===== src/rtl/dispense_pkg.sv =====
// Shared types for the dispense controller: command codes, FSM states and
// the queue-level width helper.
package dispense_pkg;

  typedef enum logic [1:0] {
    CMD_VEND = 2'd0,
    CMD_C10  = 2'd1,
    CMD_C5   = 2'd2
  } cmd_e;

  typedef enum logic [1:0] {
    ST_IDLE      = 2'd0,
    ST_DRIVE     = 2'd1,
    ST_WAIT_DONE = 2'd2,
    ST_GAP       = 2'd3
  } state_e;

  function automatic int lvl_w(input int depth);
    return $clog2(depth) + 1;
  endfunction

  // Push slot i carries the command with that capture priority.
  function automatic logic [1:0] push_cmd(input int idx);
    case (idx)
      0:       return CMD_VEND;
      1:       return CMD_C10;
      default: return CMD_C5;
    endcase
  endfunction

endpackage


===== src/rtl/dispense_cmd_fifo.sv =====
// Command queue: up to three ordered pushes per cycle limited by the room at
// the start of the cycle, one pop, and a drop flag for refused pushes.
module dispense_cmd_fifo
  import dispense_pkg::*;
#(
  parameter int QDEPTH = 4,
  parameter int LW     = lvl_w(QDEPTH)
) (
  input  logic          clk,
  input  logic          rst,
  input  logic [2:0]    wr_req,
  input  logic          rd_en,
  output logic [1:0]    rd_data,
  output logic [LW-1:0] level,
  output logic [LW-1:0] level_next,
  output logic          empty,
  output logic          drop
);

  localparam int AW = $clog2(QDEPTH);

  logic [1:0]    mem_q [QDEPTH];
  logic [1:0]    mem_d [QDEPTH];
  logic [AW-1:0] wr_ptr_q, wr_ptr_d;
  logic [AW-1:0] rd_ptr_q, rd_ptr_d;
  logic [LW-1:0] level_q, level_d;
  logic [LW-1:0] room;
  logic [LW-1:0] n_acc;
  logic          rd_fire;

  always_comb begin
    mem_d   = mem_q;
    n_acc   = '0;
    drop    = 1'b0;
    room    = LW'(QDEPTH) - level_q;
    for (int i = 0; i < 3; i++) begin
      if (wr_req[i]) begin
        if (n_acc < room) begin
          mem_d[wr_ptr_q + n_acc[AW-1:0]] = push_cmd(i);
          n_acc = n_acc + 1'b1;
        end else begin
          drop = 1'b1;
        end
      end
    end
    rd_fire  = rd_en && (level_q != '0);
    wr_ptr_d = wr_ptr_q + n_acc[AW-1:0];
    rd_ptr_d = rd_ptr_q + AW'(rd_fire);
    level_d  = level_q + n_acc - LW'(rd_fire);
  end

  always_ff @(posedge clk) begin
    if (rst) begin
      for (int i = 0; i < QDEPTH; i++) mem_q[i] <= '0;
      wr_ptr_q <= '0;
      rd_ptr_q <= '0;
      level_q  <= '0;
    end else begin
      mem_q    <= mem_d;
      wr_ptr_q <= wr_ptr_d;
      rd_ptr_q <= rd_ptr_d;
      level_q  <= level_d;
    end
  end

  assign rd_data    = mem_q[rd_ptr_q];
  assign level      = level_q;
  assign level_next = level_d;
  assign empty      = (level_q == '0);

endmodule


===== src/rtl/dispense_controller.sv =====
// Drives the item motor and coin solenoids one command at a time from the
// queue, with vend-done handshake, timeout fault and sticky overflow.
module dispense_controller
  import dispense_pkg::*;
#(
  parameter int PULSE_CYCLES   = 4,
  parameter int GAP_CYCLES     = 2,
  parameter int TIMEOUT_CYCLES = 1000,
  parameter int QDEPTH         = 4
) (
  input  logic                    clk,
  input  logic                    rst,
  input  logic                    vend_in,
  input  logic                    change_5c_in,
  input  logic                    change_10c_in,
  input  logic                    vend_done,
  input  logic                    fault_clr,
  output logic                    vend_motor,
  output logic                    coin5_sol,
  output logic                    coin10_sol,
  output logic                    busy,
  output logic [$clog2(QDEPTH):0] q_level,
  output logic                    overflow,
  output logic                    fault
);

  localparam int LW = lvl_w(QDEPTH);
  localparam int PW = $clog2(PULSE_CYCLES + 1);
  localparam int GW = $clog2(GAP_CYCLES + 1);
  localparam int TW = $clog2(TIMEOUT_CYCLES + 1);

  state_e        state_q, state_d;
  cmd_e          cmd_q, cmd_d;
  logic [PW-1:0] pulse_cnt_q, pulse_cnt_d;
  logic [GW-1:0] gap_cnt_q, gap_cnt_d;
  logic [TW-1:0] wait_cnt_q, wait_cnt_d;
  logic          done_seen_q, done_seen_d;
  logic          fault_q, fault_d;
  logic          overflow_q, overflow_d;
  logic          busy_q, busy_d;
  logic [2:0]    act_q, act_d;
  logic          fault_set;
  logic          pop;
  logic [1:0]    head;
  logic [LW-1:0] level, level_next;
  logic          empty, drop;

  dispense_cmd_fifo #(.QDEPTH(QDEPTH), .LW(LW)) u_fifo (
    .clk        (clk),
    .rst        (rst),
    .wr_req     ({change_5c_in, change_10c_in, vend_in}),
    .rd_en      (pop),
    .rd_data    (head),
    .level      (level),
    .level_next (level_next),
    .empty      (empty),
    .drop       (drop)
  );

  always_comb begin
    state_d     = state_q;
    cmd_d       = cmd_q;
    pulse_cnt_d = pulse_cnt_q;
    gap_cnt_d   = gap_cnt_q;
    wait_cnt_d  = wait_cnt_q;
    done_seen_d = done_seen_q;
    fault_set   = 1'b0;
    pop         = 1'b0;
    case (state_q)
      ST_IDLE: begin
        if (!empty && !fault_q) begin
          pop         = 1'b1;
          cmd_d       = cmd_e'(head);
          pulse_cnt_d = PW'(PULSE_CYCLES);
          done_seen_d = 1'b0;
          state_d     = ST_DRIVE;
        end
      end
      ST_DRIVE: begin
        if (cmd_q == CMD_VEND && vend_done) done_seen_d = 1'b1;
        if (pulse_cnt_q == PW'(1)) begin
          // An early drop sensor pulse during the motor drive skips the wait.
          if (cmd_q == CMD_VEND && !(done_seen_q || vend_done)) begin
            wait_cnt_d = '0;
            state_d    = ST_WAIT_DONE;
          end else begin
            gap_cnt_d = GW'(GAP_CYCLES);
            state_d   = ST_GAP;
          end
        end else begin
          pulse_cnt_d = pulse_cnt_q - 1'b1;
        end
      end
      ST_WAIT_DONE: begin
        if (vend_done) begin
          gap_cnt_d = GW'(GAP_CYCLES);
          state_d   = ST_GAP;
        end else if (wait_cnt_q == TW'(TIMEOUT_CYCLES - 1)) begin
          fault_set = 1'b1;
          state_d   = ST_IDLE;
        end else begin
          wait_cnt_d = wait_cnt_q + 1'b1;
        end
      end
      ST_GAP: begin
        if (gap_cnt_q == GW'(1)) state_d = ST_IDLE;
        else                     gap_cnt_d = gap_cnt_q - 1'b1;
      end
      default: state_d = ST_IDLE;
    endcase

    fault_d    = fault_clr ? 1'b0 : (fault_q | fault_set);
    overflow_d = fault_clr ? 1'b0 : (overflow_q | drop);
    busy_d     = (state_d != ST_IDLE) || (level_next != '0);
    act_d      = 3'b000;
    if (state_q == ST_DRIVE) begin
      case (cmd_q)
        CMD_VEND: act_d = 3'b001;
        CMD_C10:  act_d = 3'b010;
        CMD_C5:   act_d = 3'b100;
        default:  act_d = 3'b000;
      endcase
    end
  end

  always_ff @(posedge clk) begin
    if (rst) begin
      state_q     <= ST_IDLE;
      cmd_q       <= CMD_VEND;
      pulse_cnt_q <= '0;
      gap_cnt_q   <= '0;
      wait_cnt_q  <= '0;
      done_seen_q <= 1'b0;
      fault_q     <= 1'b0;
      overflow_q  <= 1'b0;
      busy_q      <= 1'b0;
      act_q       <= 3'b000;
    end else begin
      state_q     <= state_d;
      cmd_q       <= cmd_d;
      pulse_cnt_q <= pulse_cnt_d;
      gap_cnt_q   <= gap_cnt_d;
      wait_cnt_q  <= wait_cnt_d;
      done_seen_q <= done_seen_d;
      fault_q     <= fault_d;
      overflow_q  <= overflow_d;
      busy_q      <= busy_d;
      act_q       <= act_d;
    end
  end

  assign vend_motor = act_q[0];
  assign coin10_sol = act_q[1];
  assign coin5_sol  = act_q[2];
  assign busy       = busy_q;
  assign q_level    = level;
  assign overflow   = overflow_q;
  assign fault      = fault_q;

endmodule


===== config.mk =====
export PLATFORM = asap7
export DESIGN_NAME = dispense_controller
export DESIGN_NICKNAME = d
export VERILOG_FILES = /design/src/rtl/dispense_pkg.sv /design/src/rtl/dispense_cmd_fifo.sv /design/src/rtl/dispense_controller.sv
export SDC_FILE = /design/constraint.sdc
export NUM_CORES = 1
export LEC_CHECK = 0
export BUFFER_PORTS_ARGS = -buffer_cell BUFx2_ASAP7_75t_R
export CAP_MARGIN = 40
export CORE_UTILIZATION = 29
export CORNER = WC
export CTS_BUF_LIST = BUFx8_ASAP7_75t_R BUFx16f_ASAP7_75t_R
export CTS_CLUSTER_SIZE = 25
export DETAILED_ROUTE_END_ITERATION = 6
export GPL_ROUTABILITY_DRIVEN = 0
export PLACE_DENSITY = 0.45
export SYNTH_ARGS = -nofsm -noshare
export SYNTH_HDL_FRONTEND = slang
export SYNTH_SLANG_ARGS = --single-unit
export TNS_END_PERCENT = 20

===== constraint.sdc =====
# times in ps, capacitances in fF
create_clock -name clk -period 850 [get_ports clk]
set_input_delay 85 -clock clk [delete_from_list [all_inputs] [get_ports clk]]
set_output_delay 85 -clock clk [all_outputs]
set_load 2 [all_outputs]

Yosys cells after proc, flatten, opt, wreduce, memory -nomap -nowiden
Index checks and enable logic that the tools add are counted.
- bits in registers: 41
- input bits: 7
- output and inout bits: 9
- word-level logic and storage cells: 156
- add/sub/neg operators: 12
- $lt $le $gt $ge: 10
- equality and inequality tests: 18
- mux-type cells: 56
- bitwise gates (word level): 15
- reduce and logical (&&, ||, !) cells: 28
- operators with widths (operator ; number):
    $mux 8 ; 6
    $mux 10 ; 4
    $mux 2 ; 14
    $mux 3 ; 7
    $ne 2x2->1 const B ; 10
    $pmux 10 s2 ; 1
    $mux 1 ; 15
    $demux 2 s2 ; 3
    $ge 3x3->1 const B ; 4
    $not 2->3 ; 4
    $add 10x1->10 const B ; 1
    $eq 10x10->1 const B ; 1
    $reduce_and 5->1 ; 2
    $lt 3x1->1 const B ; 3
    $pmux 3 s3 ; 1
    $reduce_bool 3->1 ; 3
    $and 4x4->4 ; 2
    $and 8x8->8 ; 1
    $not 4->4 ; 2
    $not 8->8 ; 1
    $or 4x4->4 ; 2
    $pmux 2 s4 ; 1
    $logic_and 1x1->1 ; 7
    $add 2x2->2 ; 3
    other kinds (26) ; 41

Depth between registers and ports, before layout
Gate-level depths: netlist of run 1.
- depth in word-level cells: 17
- gate-level depth with buffers: 12

Modules after synthesis
Synthesis of run 1 repeated with hierarchy kept, for this count alone.
- cells, all modules: 354
- area total of the unflattened synthesis: 43.827 um^2
- by module, submodules not included (module ; times used ; cells each ; area each (um^2) ; sequential area each (um^2)):
    dispense_cmd_fifo ; 1 ; 190 ; 23.984 ; 4.374
    dispense_controller ; 1 ; 164 ; 19.843 ; 7.582

Worst setup path before layout of run 1
Ideal clock, no wire load.
- kind: register to register
- start point: reg u_fifo.level_q[0] (netlist: u_fifo.level[0])
- end point: reg u_fifo.mem_q[6] in the netlist's numbering
- library setup time: 8.5 ps
- arrival time: 566.6 ps
- data required time: 841.5 ps
- setup slack: 274.9 ps
- stages on the path, launching flop included: 10
- clock period less this slack: 575.1 ps
- cells stage by stage: DFFHQNx1 BUFx2 NAND2x1 OR2x2 AND3x1 INVx1 FAx1 OR3x1 OA211x2 BUFx2
- cells in the longest elaborated chain, start to end: 17
- elaborated cells between the ends (all ways): 32
- classes of those cells: add/sub (4); order compare (7); mux (14); bitwise (5); reduce/logical (2)
- ends and longest elaborated chain (what ; line ; text):
    start, declared ; dispense_cmd_fifo.sv:26 ; logic [LW-1:0] level_q, level_d;
    start signal, assigned ; dispense_cmd_fifo.sv:62 ; level_q <= level_d;
    $sub 3x3->3 (*) ; dispense_cmd_fifo.sv:35 ; room = LW'(QDEPTH) - level_q;
    $lt 1x3->1 ; dispense_cmd_fifo.sv:38 ; if (n_acc < room) begin
    $mux 1 ; dispense_cmd_fifo.sv:38 ;
    $mux 3 ; dispense_cmd_fifo.sv:37 ; if (wr_req[i]) begin
    $add 3x1->3 or $lt 3x3->1 (tied branches) ; dispense_cmd_fifo.sv:40, dispense_cmd_fifo.sv:38 ;
    $mux 3 ; dispense_cmd_fifo.sv:38 ;
    $mux 3 ; dispense_cmd_fifo.sv:37 ;
    $add 2x2->2 ; dispense_cmd_fifo.sv:39 ; mem_d[wr_ptr_q + n_acc[AW-1:0]] = push_cmd(i);
    $not 2->3 (not written as such) ; dispense_cmd_fifo.sv:39 ;
    $ge 3x3->1 (not written as such) or $lt 3x1->1 (tied branches) ; dispense_cmd_fifo.sv:39 ;
    $logic_and 1x1->1 (not written as such) ; dispense_cmd_fifo.sv:39 ;
    $mux 2 (not written as such) ; dispense_cmd_fifo.sv:39 ;
    $demux 2 s2 ; dispense_cmd_fifo.sv:39 ;
    $not 4->4 (no source line) ; n/a ;
    $and 4x4->4 (no source line) ; n/a ;
    $mux 8 ; dispense_cmd_fifo.sv:38 ;
    $mux 8 (*) ; dispense_cmd_fifo.sv:37 ;
    end signal, assigned ; dispense_cmd_fifo.sv:59 ; mem_q <= mem_d;
    end, declared ; dispense_cmd_fifo.sv:22 ; logic [1:0] mem_q [QDEPTH];
Mark *: on every way between the ends. The rest lies on a longest branch, timed or not.
A chain may end at the register's enable or synchronous reset.

Worst setup path after layout of run 1
- start point: reg u_fifo.level_q[2] (netlist: u_fifo.level[2])
- end point: reg busy_q (netlist: busy)
- cells in the longest elaborated chain, start to end: 14
- elaborated cells between the ends (all ways): 26
- classes of those cells: add/sub (5); order compare (3); mux (10); reduce/logical (8)
- ends and longest elaborated chain (what ; line ; text):
    $sub 3x3->3 ; dispense_cmd_fifo.sv:35 ;
    $lt 1x3->1 ; dispense_cmd_fifo.sv:38 ;
    $mux 1 ; dispense_cmd_fifo.sv:38 ;
    $mux 3 ; dispense_cmd_fifo.sv:37 ;
    $add 3x1->3 or $lt 3x3->1 (tied branches) ; dispense_cmd_fifo.sv:40, dispense_cmd_fifo.sv:38 ;
    $mux 3 ; dispense_cmd_fifo.sv:38 ;
    $mux 3 ; dispense_cmd_fifo.sv:37 ;
    $add 3x1->3 or $lt 3x3->1 (tied branches) ; dispense_cmd_fifo.sv:40, dispense_cmd_fifo.sv:38 ;
    $mux 3 ; dispense_cmd_fifo.sv:38 ;
    $mux 3 ; dispense_cmd_fifo.sv:37 ;
    $add 3x3->3 ; dispense_cmd_fifo.sv:49 ; level_d = level_q + n_acc - LW'(rd_fire);
    $sub 3x1->3 ; dispense_cmd_fifo.sv:49 ;
    $reduce_bool 3->1 ; dispense_controller.sv:114 ; busy_d = (state_d != ST_IDLE) || (level_next != '0);
    $logic_or 1x1->1 (*) ; dispense_controller.sv:114 ;
    end signal, assigned ; dispense_controller.sv:147 ; busy_q <= busy_d;
    end, declared ; dispense_controller.sv:40 ; logic busy_q, busy_d;
Marks and branches as above.

==> results of run 1 <==
-- metrics by stage --
step	total power, uW	instance area, sq um	hold WS [ps]	worst slack (ps)	util [%]
after floorplan	186	35.3	78.8	275	-
after global placement	196	37.4	87.0	223	31.6
after detailed placement	196	37.4	88.1	224	31.6
after CTS	229	38.5	30.0	220	32.5
after global routing	238	38.5	29.1	195	32.5
final	227	38.5	31.6	225	32.5
-- power by group through the flow --
stage	logic, uW	clock network (uW)	registers, uW
after floorplan	107	0	78.3
after global placement	112	0	83.8
after detailed placement	112	0	83.8
after CTS	112	34.6	82.2
after global routing	118	36.6	83.2
final	111	33.7	82.1
-- cell families (layout without fill, tap and decap cells) --
| family | Yosys count | in the layout | synth area share (%) |
|---|---|---|---|
| and+or+nand+nor | 100 | 100 | 26.0 |
| AOI/OAI and AO/OA | 73 | 73 | 24.2 |
| buffers and inverters | 59 | 64 | 8.89 |
| DFF | 41 | 41 | 33.9 |
| xor gates and xnor gates | 12 | 12 | 5.46 |
| adders and majority gates | 3 | 3 | 1.53 |
-- cells in the mapped netlist, drive strengths merged (2+ instances only) --
master,n
DFFHQN,41
INV,40
NAND2,20
BUF,19
AND3,18
OR3,17
AO21,16
AND2,14
OA211,13
AOI21,11
OA21,11
NOR2,9
OAI21,8
OR2,8
AND4,7
XNOR2,7
OR4,5
XOR2,5
AO32,4
AOI211,4
AOI221,2
FA,2
-- registers in the layout, indices dropped and copies added, names as in the netlist, 3 cells and up --
register and flops:
u_fifo.level 3, act_q 3, wait_cnt_q 10, u_fifo.mem_q 8
pulse_cnt_q 3
-- cell type report --
cell class | instances | area [sq um]
well taps | 80 | 2.33
repair buffers | 17 | 1.24
flip-flops and latches | 41 | 12.0
clock inverters | 1 | 0.0437
clock buffers | 6 | 1.05
fillers | 559 | 79.9
multi-input cells | 188 | 20.2
inverters | 40 | 1.75
-- metal layers --
layer	global-route usage [%]	vias up	routed length, um
M6	0	0	0
M2	11.1	1310	280
M7	0	-	0
M4	1.68	11	40
M1	-	984	-
M3	9.17	86	297
M5	2.22	0	21
-- how the worst max path moves through the flow --
stage,endpoint,slack [ps],cells after the start
floorplan,u_fifo.mem_q[6],275,9
global placement,busy,223,10
global route,busy,195,10
CTS,busy,220,10
detailed placement,busy,224,10
finish,busy,225,10
-- critical path, delay by kind of cell, from the launching register on --
family / cells / cell delay [ps]
fa+ha+maj: 1 / 81
buf+inv: 2 / 75
compound gates: 4 / 192
simple gates: 3 / 166
flops: 1 / 107
==> results summary, run 1 <==
The run finished with clean final reports. For this run, the number of Yosys warnings is 1. The endpoint identified for the worst register-to-register timing path is busy. The detail route stage leaves a number of antenna-violating nets equal to 0. The setup total negative slack is 0 ps. The origin of the worst min-delay path is fault_clr. The max-slew violation total from the final report is 0.

The worst hold path passes through 2 cells. The remaining global-route overflow is 0. Synthesis produced a netlist with a net count of 297. The synthesized design devotes to its leading area cell type 33.9% of total area. The share of total power consumed by net switching came out at 36.4%. The most critical setup path has its startpoint at u_fifo.level[2]. For the worst flop-to-flop path, the logic depth is 10. The slew at the pin with the worst max-slew slack is 205 ps.

The peak supply drop came out at 1.63 mV. The number of placed instances, taps included, is 366. Walking the worst path, the cells encountered are INVx1, OAI21x1, OR2x2, OAI21x1, AND2x2, FAx1, INVx1, OR4x1, OA21x2, AO211x2.

The post-synthesis cell count came out at 288. CTS built an H-tree with a depth of 2. The total inserted antenna cells is 0.

The floorplan row count came out at 40. The final cell count without fillers came out at 373. The predominant post-synthesis flop cell is DFFHQNx1_ASAP7_75t_R. The die extent in y came out at 13.0 um. Relative to the synthesized area, the layout overhead comes to 9.31%. The number of setup buffers added after CTS came out at 0. Of the total power, registers draw 36.2%. The share of total power dissipated in combinational logic is 49.0%. The count of different cell masters after synthesis came out at 35. TritonCTS created 5 clock buffers.

The maximum clock skew at final layout is 2.87 ps. Of all nets on the critical path, the largest fanout is 12. Setup repair after global routing left no endpoint under its margin. The fraction of registers with async set or reset after synthesis is 0%. The number of clock sinks came out at 41. The area of the core is 118 sq um. Cells with a size suffix above 1 make up 31.1% of the layout. The clock-pin slew reported for the worst setup and hold paths after clock tree synthesis came out at 23 ps.

For this design, the slowest cell found on the critical path is DFFHQNx1_ASAP7_75t_R. DFFHQNx1_ASAP7_75t_R takes more of the synthesized area than any other cell. In this run the power density over the cells is 5890 nW/um^2. The number of setup violations in the final report is 0. The starting density of the core came out at 29.8%. The DRC marker count from the first detailed-route iteration is 40.

The total routed wirelength is 639 um. The nature of the critical path startpoint is a flip-flop. The post-synthesis instance area is 35.3 sq um. The die extent in x is 13.0 um. For this run, the total global-route usage over all layers was measured as 4.91%.

The hold violation count in the final report is 0. The internal power component came out at 144 uW. The data arrival time of the critical path is 692 ps. The sequential share of the synthesized area is 33.9%. The share of total power in the clock network is 14.8%.

The number of iterations in the first detailed-routing pass came out at 3. The data required time of the worst path came out at 917 ps. After clock tree synthesis, the repair step resized 0 gates. The later-pin clock latency in the skew report is 68 ps.

The routed layout has 2391 vias. The average detailed-routed wire length per instance came out at 1.71 um. The ratio of final minimum period to clock period came out at 73.6%.

The maximum clock rate is 1600 MHz. By startpoint and endpoint, the worst setup path is classified as reg2reg. The leakage dissipation came out at 0.438 uW. A synthesized cell averages 0.122 sq um. The number of vias per cell after detailed routing is 6.41.

The end point of the most critical hold path is fault. The register bit total from synthesis is 41. The first-pass GRT wire length is 1.04 mm.

In this run the count of I/O pins placed on the die edge is 16. The cts-stage hold buffer count is 0. The clock tree root driver cell is BUFx8_ASAP7_75t_R. The net switching power came out at 82.6 uW. The area enclosed by the die boundary came out at 170 sq um.

The number of buffers on the longest clock path came out at 2. The reg2reg setup slack came out at 225 ps. The path class of the tightest hold or removal check is in2reg.

The largest stage delay on the critical path came out at 107 ps. The number of nets in the layout is 302. The largest net degree at the start of global routing came out at 20. The worst-case headroom to the max-slew limit came out at 35.9%. The via count of the first global-routing pass is 2170. In this run the critical register-to-register path is launched from u_fifo.level[2]. The clock tree from TritonCTS is done. The number of DRC violations after detailed routing is 0. The number of buffers inserted by port buffering came out at 15.

The max-capacitance violation count is 0. The category of the worst setup path capture point is a flip-flop. The minimum clock period came out at 625 ps. By area the synthesized netlist is led by DFFHQNx1_ASAP7_75t_R, INVx1_ASAP7_75t_R, NAND2x1_ASAP7_75t_R, AND3x1_ASAP7_75t_R, OA211x2_ASAP7_75t_R. The library cells used most frequently in the layout, excluding fill and tap cells, are INVx1_ASAP7_75t_R, DFFHQNx1_ASAP7_75t_R, NAND2x1_ASAP7_75t_R. The wire-length estimate of the detail-placed layout is 474 um.
Note: power is estimated with default switching activity, not from simulation.
==> run 2: changes to the inputs <==
--- a/config.mk
+++ b/config.mk
@@ -5,6 +5,7 @@
 export SDC_FILE = /design/constraint.sdc
 export NUM_CORES = 1
 export LEC_CHECK = 0
+export ABC_AREA = 1
 export BUFFER_PORTS_ARGS = -buffer_cell BUFx2_ASAP7_75t_R
 export CAP_MARGIN = 40
 export CORE_UTILIZATION = 29
==> constraint.sdc (replaced) <==
# times in ps, capacitances in fF
create_clock -name clk -period 590 [get_ports clk]
set_input_delay 59 -clock clk [delete_from_list [all_inputs] [get_ports clk]]
set_output_delay 59 -clock clk [all_outputs]
set_load 2 [all_outputs]
==> run 2 against run 1 <==
Net effect:
- final cell count is 13% higher
- die area is 5.2% higher
- first-iteration DRC count is 10% lower
- sequential share of layout area is 3.0 points lower
- clock power is 48% higher
- register-to-register slack worse by 210 ps
- via count is 1.8% higher
- critical path depth is 3 higher
- wire length is 3.0% higher
- non-clock buffer count is 20 higher
- sequential power is 40% higher
- critical path type unchanged
- largest power group unchanged
==> results summary, run 2 <==
On the final layout, the worst clock skew is 3.46 ps. The data required time of the worst path came out at 639 ps. The first detailed-routing pass took 3 iterations. The H-tree depth came out at 2.

Ranked by instance count, the synthesized netlist is headed by INVx1_ASAP7_75t_R, DFFHQNx1_ASAP7_75t_R, NAND2x1_ASAP7_75t_R, AOI21x1_ASAP7_75t_R, NOR2x1_ASAP7_75t_R. Dividing the detail-routed via count by the number of cells gives 5.77. During I/O placement, the number of pins put on the boundary was 16. The DRC marker count from the first detailed-route iteration is 36. For this configuration, the core starts out at a cell density of 29.9%. The share of total power consumed by net switching came out at 39.6%.

The count of different cell masters after synthesis is 38. The run finished with clean final reports. Once detail routing completed, the nets flagged for antenna violations numbered 0. The post-layout instance area came out at 42.8 sq um. The predominant post-synthesis flop cell is DFFHQNx1_ASAP7_75t_R.

After clock tree synthesis, the clock-pin slew on the worst setup and hold paths is 23 ps. The max-slew violation total from the final report was 0. The reg2reg setup slack came out at 16 ps. By instance count, the leading cell after synthesis is INVx1_ASAP7_75t_R. The depth of the worst hold-timing path is 2. The nature of the critical path startpoint is a flip-flop. The mean post-synth cell area came out at 0.122 sq um. On the critical path, the stage with the largest delay is an instance of DFFHQNx1_ASAP7_75t_R. The area of the core is 125 sq um. The startpoint of the worst-slack reg-to-reg timing path is u_fifo.level[2]. For this block, the routed nets add up to 658 um of wire.

In this run, the clock network consumes 13.0% of the power. The placed cell area came out at 41.0 sq um. The portion of total power attributed to combinational logic is 56.9%. The power per standard cell area came out at 8970 nW/um^2. The number of clock sinks came out at 41. The pre-CTS setup slack is -15.4 ps. The sequential share of the synthesized area is 32.0%. For this run the aggregate overflow at the end of global routing stands at 0. By area the synthesized netlist is led by DFFHQNx1_ASAP7_75t_R, AOI21x1_ASAP7_75t_R, NAND2x1_ASAP7_75t_R, INVx1_ASAP7_75t_R, NOR2x1_ASAP7_75t_R. The warning count from the yosys run came out at 1.

The largest stage delay on the critical path is 124 ps. The die extent in y came out at 13.4 um. More flip-flops sit in one register than any other, and that register is wait_cnt_q. The part of the power in registers is 30.1%.

The leakage dissipation is 0.484 uW. The floorplan row count is 41. The library cell used most frequently in the layout, excluding fill and tap cells, is INVx1_ASAP7_75t_R. The largest registers in the layout are wait_cnt_q (10), u_fifo.mem_q (8). The later-pin clock latency in the skew report came out at 68 ps.

The maximum clock rate is 1740 MHz. The post-synthesis instance area is 37.4 sq um. The number of buffers inserted by port buffering is 15. The fraction of post-synthesis cell area in the top cell type by area is 32.0%. TritonCTS built the clock tree. The data arrival time of the critical path came out at 624 ps.

The analysis attributes to net switching a power of 152 uW. The minimum clock period came out at 574 ps. The largest net degree at the start of global routing came out at 15. The internal power component came out at 231 uW.

The number of nets in the synthesized netlist came out at 316. The peak supply drop is 3.79 mV. The reg-to-reg endpoint is busy.

The via count of the first global-routing pass was 2268. The area enclosed by the die boundary came out at 178 sq um. The cell count after synthesis came out at 307. The category of the worst setup path capture point is a flip-flop. The slew at the pin with the worst max-slew slack is 146 ps. The maximum fanout along the worst path came out at 5. The tree is rooted in a BUFx8_ASAP7_75t_R. The number of buffers on the longest clock path is 2.

For the worst flop-to-flop path, the logic depth is 13. Setup slack closes at 15.7 ps. Summed over all nets, the half-perimeter wirelength after detailed placement is 529 um.

The register with the most flip-flops in the layout has 10 of them. Traced cell by cell, the critical path runs through BUFx6f, AND2x4, NOR3x1, OAI21x1, AOI21x1, XOR2x2, NOR2x1, FAx1, INVx1, NOR3x1, AOI21x1, AOI21x1, OAI21x1. The number of DRC violations after detailed routing is 0.

The first global-routing pass estimated 1.08 mm of wire. The startpoint identified for the worst hold timing path is vend_done. The end point of the most critical hold path is done_seen_q.

The overall via count from detail_route came out at 2434. Counting flops with an async set or reset pin after synthesis yields a share of 0%. The total inserted antenna cells is 0. Setup repair after global routing could not meet its margin everywhere. The number of clock buffers added by TritonCTS is 5.

In this run, synthesis produced a sequential element count of 41. The ratio of final minimum period to clock period came out at 97.3%. The category of the critical setup timing path is reg2reg. The hold violation count in the final report came out at 0. The die extent in x is 13.4 um.

The synthesis-to-finish area growth is 14.3%. The layout cell share with drive strength beyond 1 came out at 30.3%. The number of fill cells in the layout is 627. The number of nets in the layout came out at 348. The biggest area contributor in the post-synthesis netlist is DFFHQNx1_ASAP7_75t_R.

The library cells used most frequently in the layout, excluding fill and tap cells, are INVx1_ASAP7_75t_R, DFFHQNx1_ASAP7_75t_R, BUFx2_ASAP7_75t_R. Hold repair after CTS inserted 0 buffers. The worst-case headroom to the max-slew limit came out at 54.4%. After detailed routing, the average wire length per cell comes to 1.56 um. Counting stages on the worst path, the most repeated cell is AOI21x1_ASAP7_75t_R. The worst hold path belongs to the class in2reg. The overall track demand over capacity in global routing is 4.79%. Across the run, the number of max-cap violations was 0. Setup violations remaining at the end of the flow were counted as 0.
## run 2: cell types whose count changed after synthesis, moves of 4 or more
cell                 previous run  this run
OA211x2_ASAP7_75t_R            13         2
OR3x1_ASAP7_75t_R              16         5
AOI21x1_ASAP7_75t_R            11        23
AO21x1_ASAP7_75t_R             15        19
XNOR2x2_ASAP7_75t_R             7         1
NOR2x1_ASAP7_75t_R              9        23
BUFx2_ASAP7_75t_R              19         8
NOR2x2_ASAP7_75t_R              0         4
NAND2x1_ASAP7_75t_R            19        26
OR2x2_ASAP7_75t_R               8         2
INVx2_ASAP7_75t_R               0         4
NAND3x1_ASAP7_75t_R             0         4
AND4x1_ASAP7_75t_R              6         2
INVx1_ASAP7_75t_R              40        47
## run 2: logic make-up (layout without fill, tap and decap cells)
kind of cell             count (synthesis)  in the layout  synth area share (%)
buffers and inverters                   64             97                  9.59
AO/OA/AOI/OAI                           77             77                  22.8
AND/OR/NAND/NOR                        113            113                  30.3
flip-flops                              41             41                  32.0
XOR/XNOR                                10             10                  4.33
adder cells (fa/ha/maj)                  2              2                  1.09
## run 2: per-stage QoR
stage / util (%) / total power (uW) / hold WS (ps) / std cells / TNS [ps]
finish: 34.2 / 383 / 27.1 / 422 / 0
global route: 34.2 / 403 / 25.1 / 422 / -28.3
CTS: 33.9 / 383 / 24.7 / 419 / -3.21
detailed placement: 32.8 / 328 / 79.9 / 409 / -15.4
global placement: 32.8 / 329 / 78.9 / 409 / 0
floorplan: - / 298 / 73.7 / 307 / -17.6
## run 2: repair_timing
item                       CTS  global route
setup endpoints to repair    1             2
setup buffers                2             3
resized for setup            2             4
pin swaps                    2             5
## run 2: critical path: cells and delay by family (launching register included)
kind | cells | cell delay, ps
simple gates | 4 | 98
fa+ha+maj | 1 | 79
buf+inv | 2 | 83
xor+xnor | 1 | 59
flops | 1 | 124
compound gates | 5 | 110
## run 2: power by group through the flow
stage               clock (uW)  sequential [uW]  combinational (uW)
global route              53.3              117                 232
global placement             0              118                 211
floorplan                    0              113                 185
CTS                       51.2              116                 216
finish                    50.0              115                 218
detailed placement           0              118                 210
## run 2: how the worst max path moves through the flow
| stage | start | end | slack, ps | cells after the start |
|---|---|---|---|---|
| 3_3_place_gp | u_fifo.level[0] | busy | 10 | 14 |
| 2_1_floorplan | u_fifo.level[0] | busy | -18 | 14 |
| 4_1_cts | u_fifo.level[0] | busy | -3 | 14 |
| 5_1_grt | u_fifo.level[0] | busy | -28 | 13 |
| 3_5_place_dp | u_fifo.level[0] | busy | -15 | 14 |
| 6_report | u_fifo.level[2] | busy | 16 | 13 |
## run 2: layout make-up
class	instances	area [sq um]	share of cell area, %
clock buffer	6	1.05	2.45
clock inverter	2	0.117	0.273
inverter	52	2.36	5.52
multi-input combinational	202	21.9	51.3
sequential	41	12.0	28.0
tap	82	2.39	5.59
timing repair buffer	37	2.95	6.89
## run 2: metal layers
layer	routed length, um	vias up	part of all wire (%)	track usage, %
M2	297	1317	45	11.1
M6	0	0	0	0
M1	-	1051	-	-
M4	27	8	4.1	1.39
M7	0	-	0	0
M3	319	58	48	9.29
M5	15	0	2.3	1.60
==> run 3: changes to the inputs <==
--- a/config.mk
+++ b/config.mk
@@ -6,6 +6,7 @@
 export NUM_CORES = 1
 export LEC_CHECK = 0
 export ABC_AREA = 1
+export ABC_CLOCK_PERIOD_IN_PS = 590
 export BUFFER_PORTS_ARGS = -buffer_cell BUFx2_ASAP7_75t_R
 export CAP_MARGIN = 40
 export CORE_UTILIZATION = 29
@@ -13,7 +14,7 @@
 export CTS_BUF_LIST = BUFx8_ASAP7_75t_R BUFx16f_ASAP7_75t_R
 export CTS_CLUSTER_SIZE = 25
 export DETAILED_ROUTE_END_ITERATION = 6
-export GPL_ROUTABILITY_DRIVEN = 0
+export MAX_ROUTING_LAYER = M5
 export PLACE_DENSITY = 0.45
 export SYNTH_ARGS = -nofsm -noshare
 export SYNTH_HDL_FRONTEND = slang
==> run 3 against run 2 <==
Net effect:
- combinational power about the same
- via count down 1.3%
- design area up 0.27%
- worst hold slack worse by 1.8 ps
- sequential power about the same
- clock skew about the same
- register-to-register slack better by 3 ps
- largest cell class unchanged
- largest power group unchanged
==> results summary, run 3 (synthesis results as in run 2) <==
Ranked by flip-flop count, first place goes to wait_cnt_q. The die extent in y came out at 13.4 um. The slowest cell on the critical path is DFFHQNx1_ASAP7_75t_R. The power per standard cell area is 9220 nW/um^2.

After detailed routing, the total wire length is 672 um. The leakage dissipation is 0.486 uW. The post-layout worst setup margin is 18.3 ps. The maximum clock skew at final layout came out at 3.43 ps. The number of iterations in the first detailed-routing pass came out at 3. The number of ports placed on the die boundary is 16. The overall track demand over capacity in global routing came out at 6.41%. In this design, the critical path's most frequently occurring cell is AOI21x1_ASAP7_75t_R. The number of nets in the layout came out at 348.

The first-pass GRT wire length came out at 1.09 mm. The cell sitting at the root of the clock tree is a BUFx8_ASAP7_75t_R. Walking the worst path, the cells encountered are BUFx3, NOR2x2, BUFx2, INVx1, OAI21x1, AOI21x1, AOI21x1, XOR2x2, FAx1, INVx1, NOR3x1, AOI21x1, AOI21x1, OAI21x1. The largest net degree at the start of global routing came out at 15. After filler insertion, the fill cell instance count of the layout stands at 624. The via count of the first global-routing pass came out at 2270. In this run the worst hold path is classified as in2reg.

The overall via count from detail_route came out at 2402. The largest stage delay on the critical path came out at 106 ps. The ratio of final minimum period to clock period is 96.9%. The starting density of the core came out at 29.9%. The worst setup path is captured at a flip-flop. The number of setup violations in the final report is 0. The library cell used most frequently in the layout, excluding fill and tap cells, is INVx1_ASAP7_75t_R. After floorplanning, the core was sized to cover 125 sq um.

The repair_antennas step left the layout with diodes totalling 0. The hold violation count in the final report came to 0. Among cell families on the critical path, the largest total delay comes from compound AO/OA/AOI/OAI gates. Prior to clock tree synthesis, the placed netlist has a worst setup slack of -2.41 ps. The worst-case headroom to the max-slew limit is 53.2%. The later-pin clock latency in the skew report is 70 ps. CTS saw 41 sinks. Data on the critical path is required at its endpoint by 642 ps. The flow ran to the end, and the final reports show no timing, DRC or antenna violations. The number of routed nets with antenna violations is 0. The flip-flop count of the largest register after layout came out at 10. The number of vias per cell after detailed routing came out at 5.69. The minimum clock period came out at 572 ps. The max-capacitance violation count came out at 0. The number of buffers on the longest clock path came out at 2.

Buffers inserted during clock tree synthesis total 5. Setup repair after global routing could not meet its margin everywhere. The area enclosed by the die boundary came out at 178 sq um. The average detailed-routed wire length per instance is 1.59 um.

The remaining global-route overflow is 0. The final weighted congestion in routability-driven placement came out at 0.522. The floorplan row count is 41. The depth of the critical timing path with buffers and inverters included came out at 14. The largest registers in the layout are wait_cnt_q (10), u_fifo.mem_q (8).

Timing would allow up to 1750 MHz. The synthesis-to-finish area growth is 14.6%. The clock-pin slew reported for the worst setup and hold paths after clock tree synthesis is 26 ps. The setup path with the least slack is of type reg2reg. The die is 13.4 um wide. The smallest hold slack is 25.3 ps.

The library cells used most frequently in the layout, excluding fill and tap cells, are INVx1_ASAP7_75t_R, DFFHQNx1_ASAP7_75t_R, BUFx2_ASAP7_75t_R. STA classifies the critical path startpoint as a flip-flop. The depth of the most critical reg-to-reg path came out at 14. The sum of buffers and inverters on the critical path came out at 4. The number of buffers inserted by port buffering came out at 15. Across the VDD grid, the largest voltage drop is 4.09 mV. The slew at the pin with the worst max-slew slack came out at 150 ps. The depth of the worst hold-timing path is 3. The max-slew violation total from the final report is 0. The H-tree was split into 2 levels.

The share of the core filled with cells in the final layout is 34.3%. Of the cells placed in the final design, the portion with a size suffix greater than 1 is 30.9%. The data arrival time of the critical path is 624 ps.

The placed wire-length estimate after detailed placement came out at 527 um. TritonCTS built the clock tree. The maximum fanout along the worst path came out at 4. The DRC marker count from the first detailed-route iteration is 15. The number of DRC violations after detailed routing came out at 0.
-- run 3: where the power goes --
group / internal, uW / switching (uW) / leakage [uW] / total, uW
Clock: 32.9 / 25.2 / 0.0264 / 58.1
Sequential: 97.7 / 17.9 / 0.111 / 116
Combinational: 108 / 113 / 0.349 / 221
-- run 3: cell type report --
class,count,area [sq um],share of cell area [%]
inverter,52,2.36,5.51
tap,82,2.39,5.58
clock inverter,2,0.175,0.408
multi-input combinational,202,21.9,51.0
clock buffer,6,1.20,2.79
timing repair buffer,37,2.90,6.77
sequential,41,12.0,27.9
-- run 3: metrics by stage --
| stage | instance area [sq um] | cells | power (uW) | TNS (ps) |
|---|---|---|---|---|
| after floorplan | 37.4 | 307 | 298 | -17.6 |
| after global placement | 41.0 | 409 | 329 | 0 |
| after detailed placement | 41.0 | 409 | 328 | -2.41 |
| after CTS | 42.4 | 418 | 390 | 0 |
| after global routing | 42.9 | 422 | 414 | -16.9 |
| final | 42.9 | 422 | 395 | 0 |
-- run 3: path summary, 6_finish.rpt --
path,startpoint,endpoint,slack [ps]
setup / recovery,u_fifo.level[1],busy,18
hold / removal,fault_clr,fault,25
setup reg to reg,u_fifo.level[1],busy,18
hold reg to reg,overflow,overflow,79
-- run 3: worst register-to-register path, stage by stage, from the launching register on --
cell	delay, ps
DFFHQNx1_ASAP7_75t_R	106
BUFx3_ASAP7_75t_R	47
NOR2x2_ASAP7_75t_R	17
BUFx2_ASAP7_75t_R	36
INVx1_ASAP7_75t_R	20
OAI21x1_ASAP7_75t_R	19
AOI21x1_ASAP7_75t_R	32
AOI21x1_ASAP7_75t_R	24
XOR2x2_ASAP7_75t_R	57
FAx1_ASAP7_75t_R	79
INVx1_ASAP7_75t_R	32
NOR3x1_ASAP7_75t_R	24
AOI21x1_ASAP7_75t_R	24
AOI21x1_ASAP7_75t_R	23
OAI21x1_ASAP7_75t_R	14
-- run 3: per-layer routing --
metal  vias up  GRT usage [%]  wire [um]
M1        1051              -          -
M2        1288           11.2        305
M3          52           9.40        322
M4          11           1.48         25
M5           0           2.02         18
M6           0              -          0
M7           -              -          0
-- run 3: timing repair --
action | in CTS | in global routing
setup endpoints to repair | 1 | 2
pin swaps | 1 | 4
resized for setup | 0 | 6
setup buffers | 1 | 4
hold buffers | 0 | 0
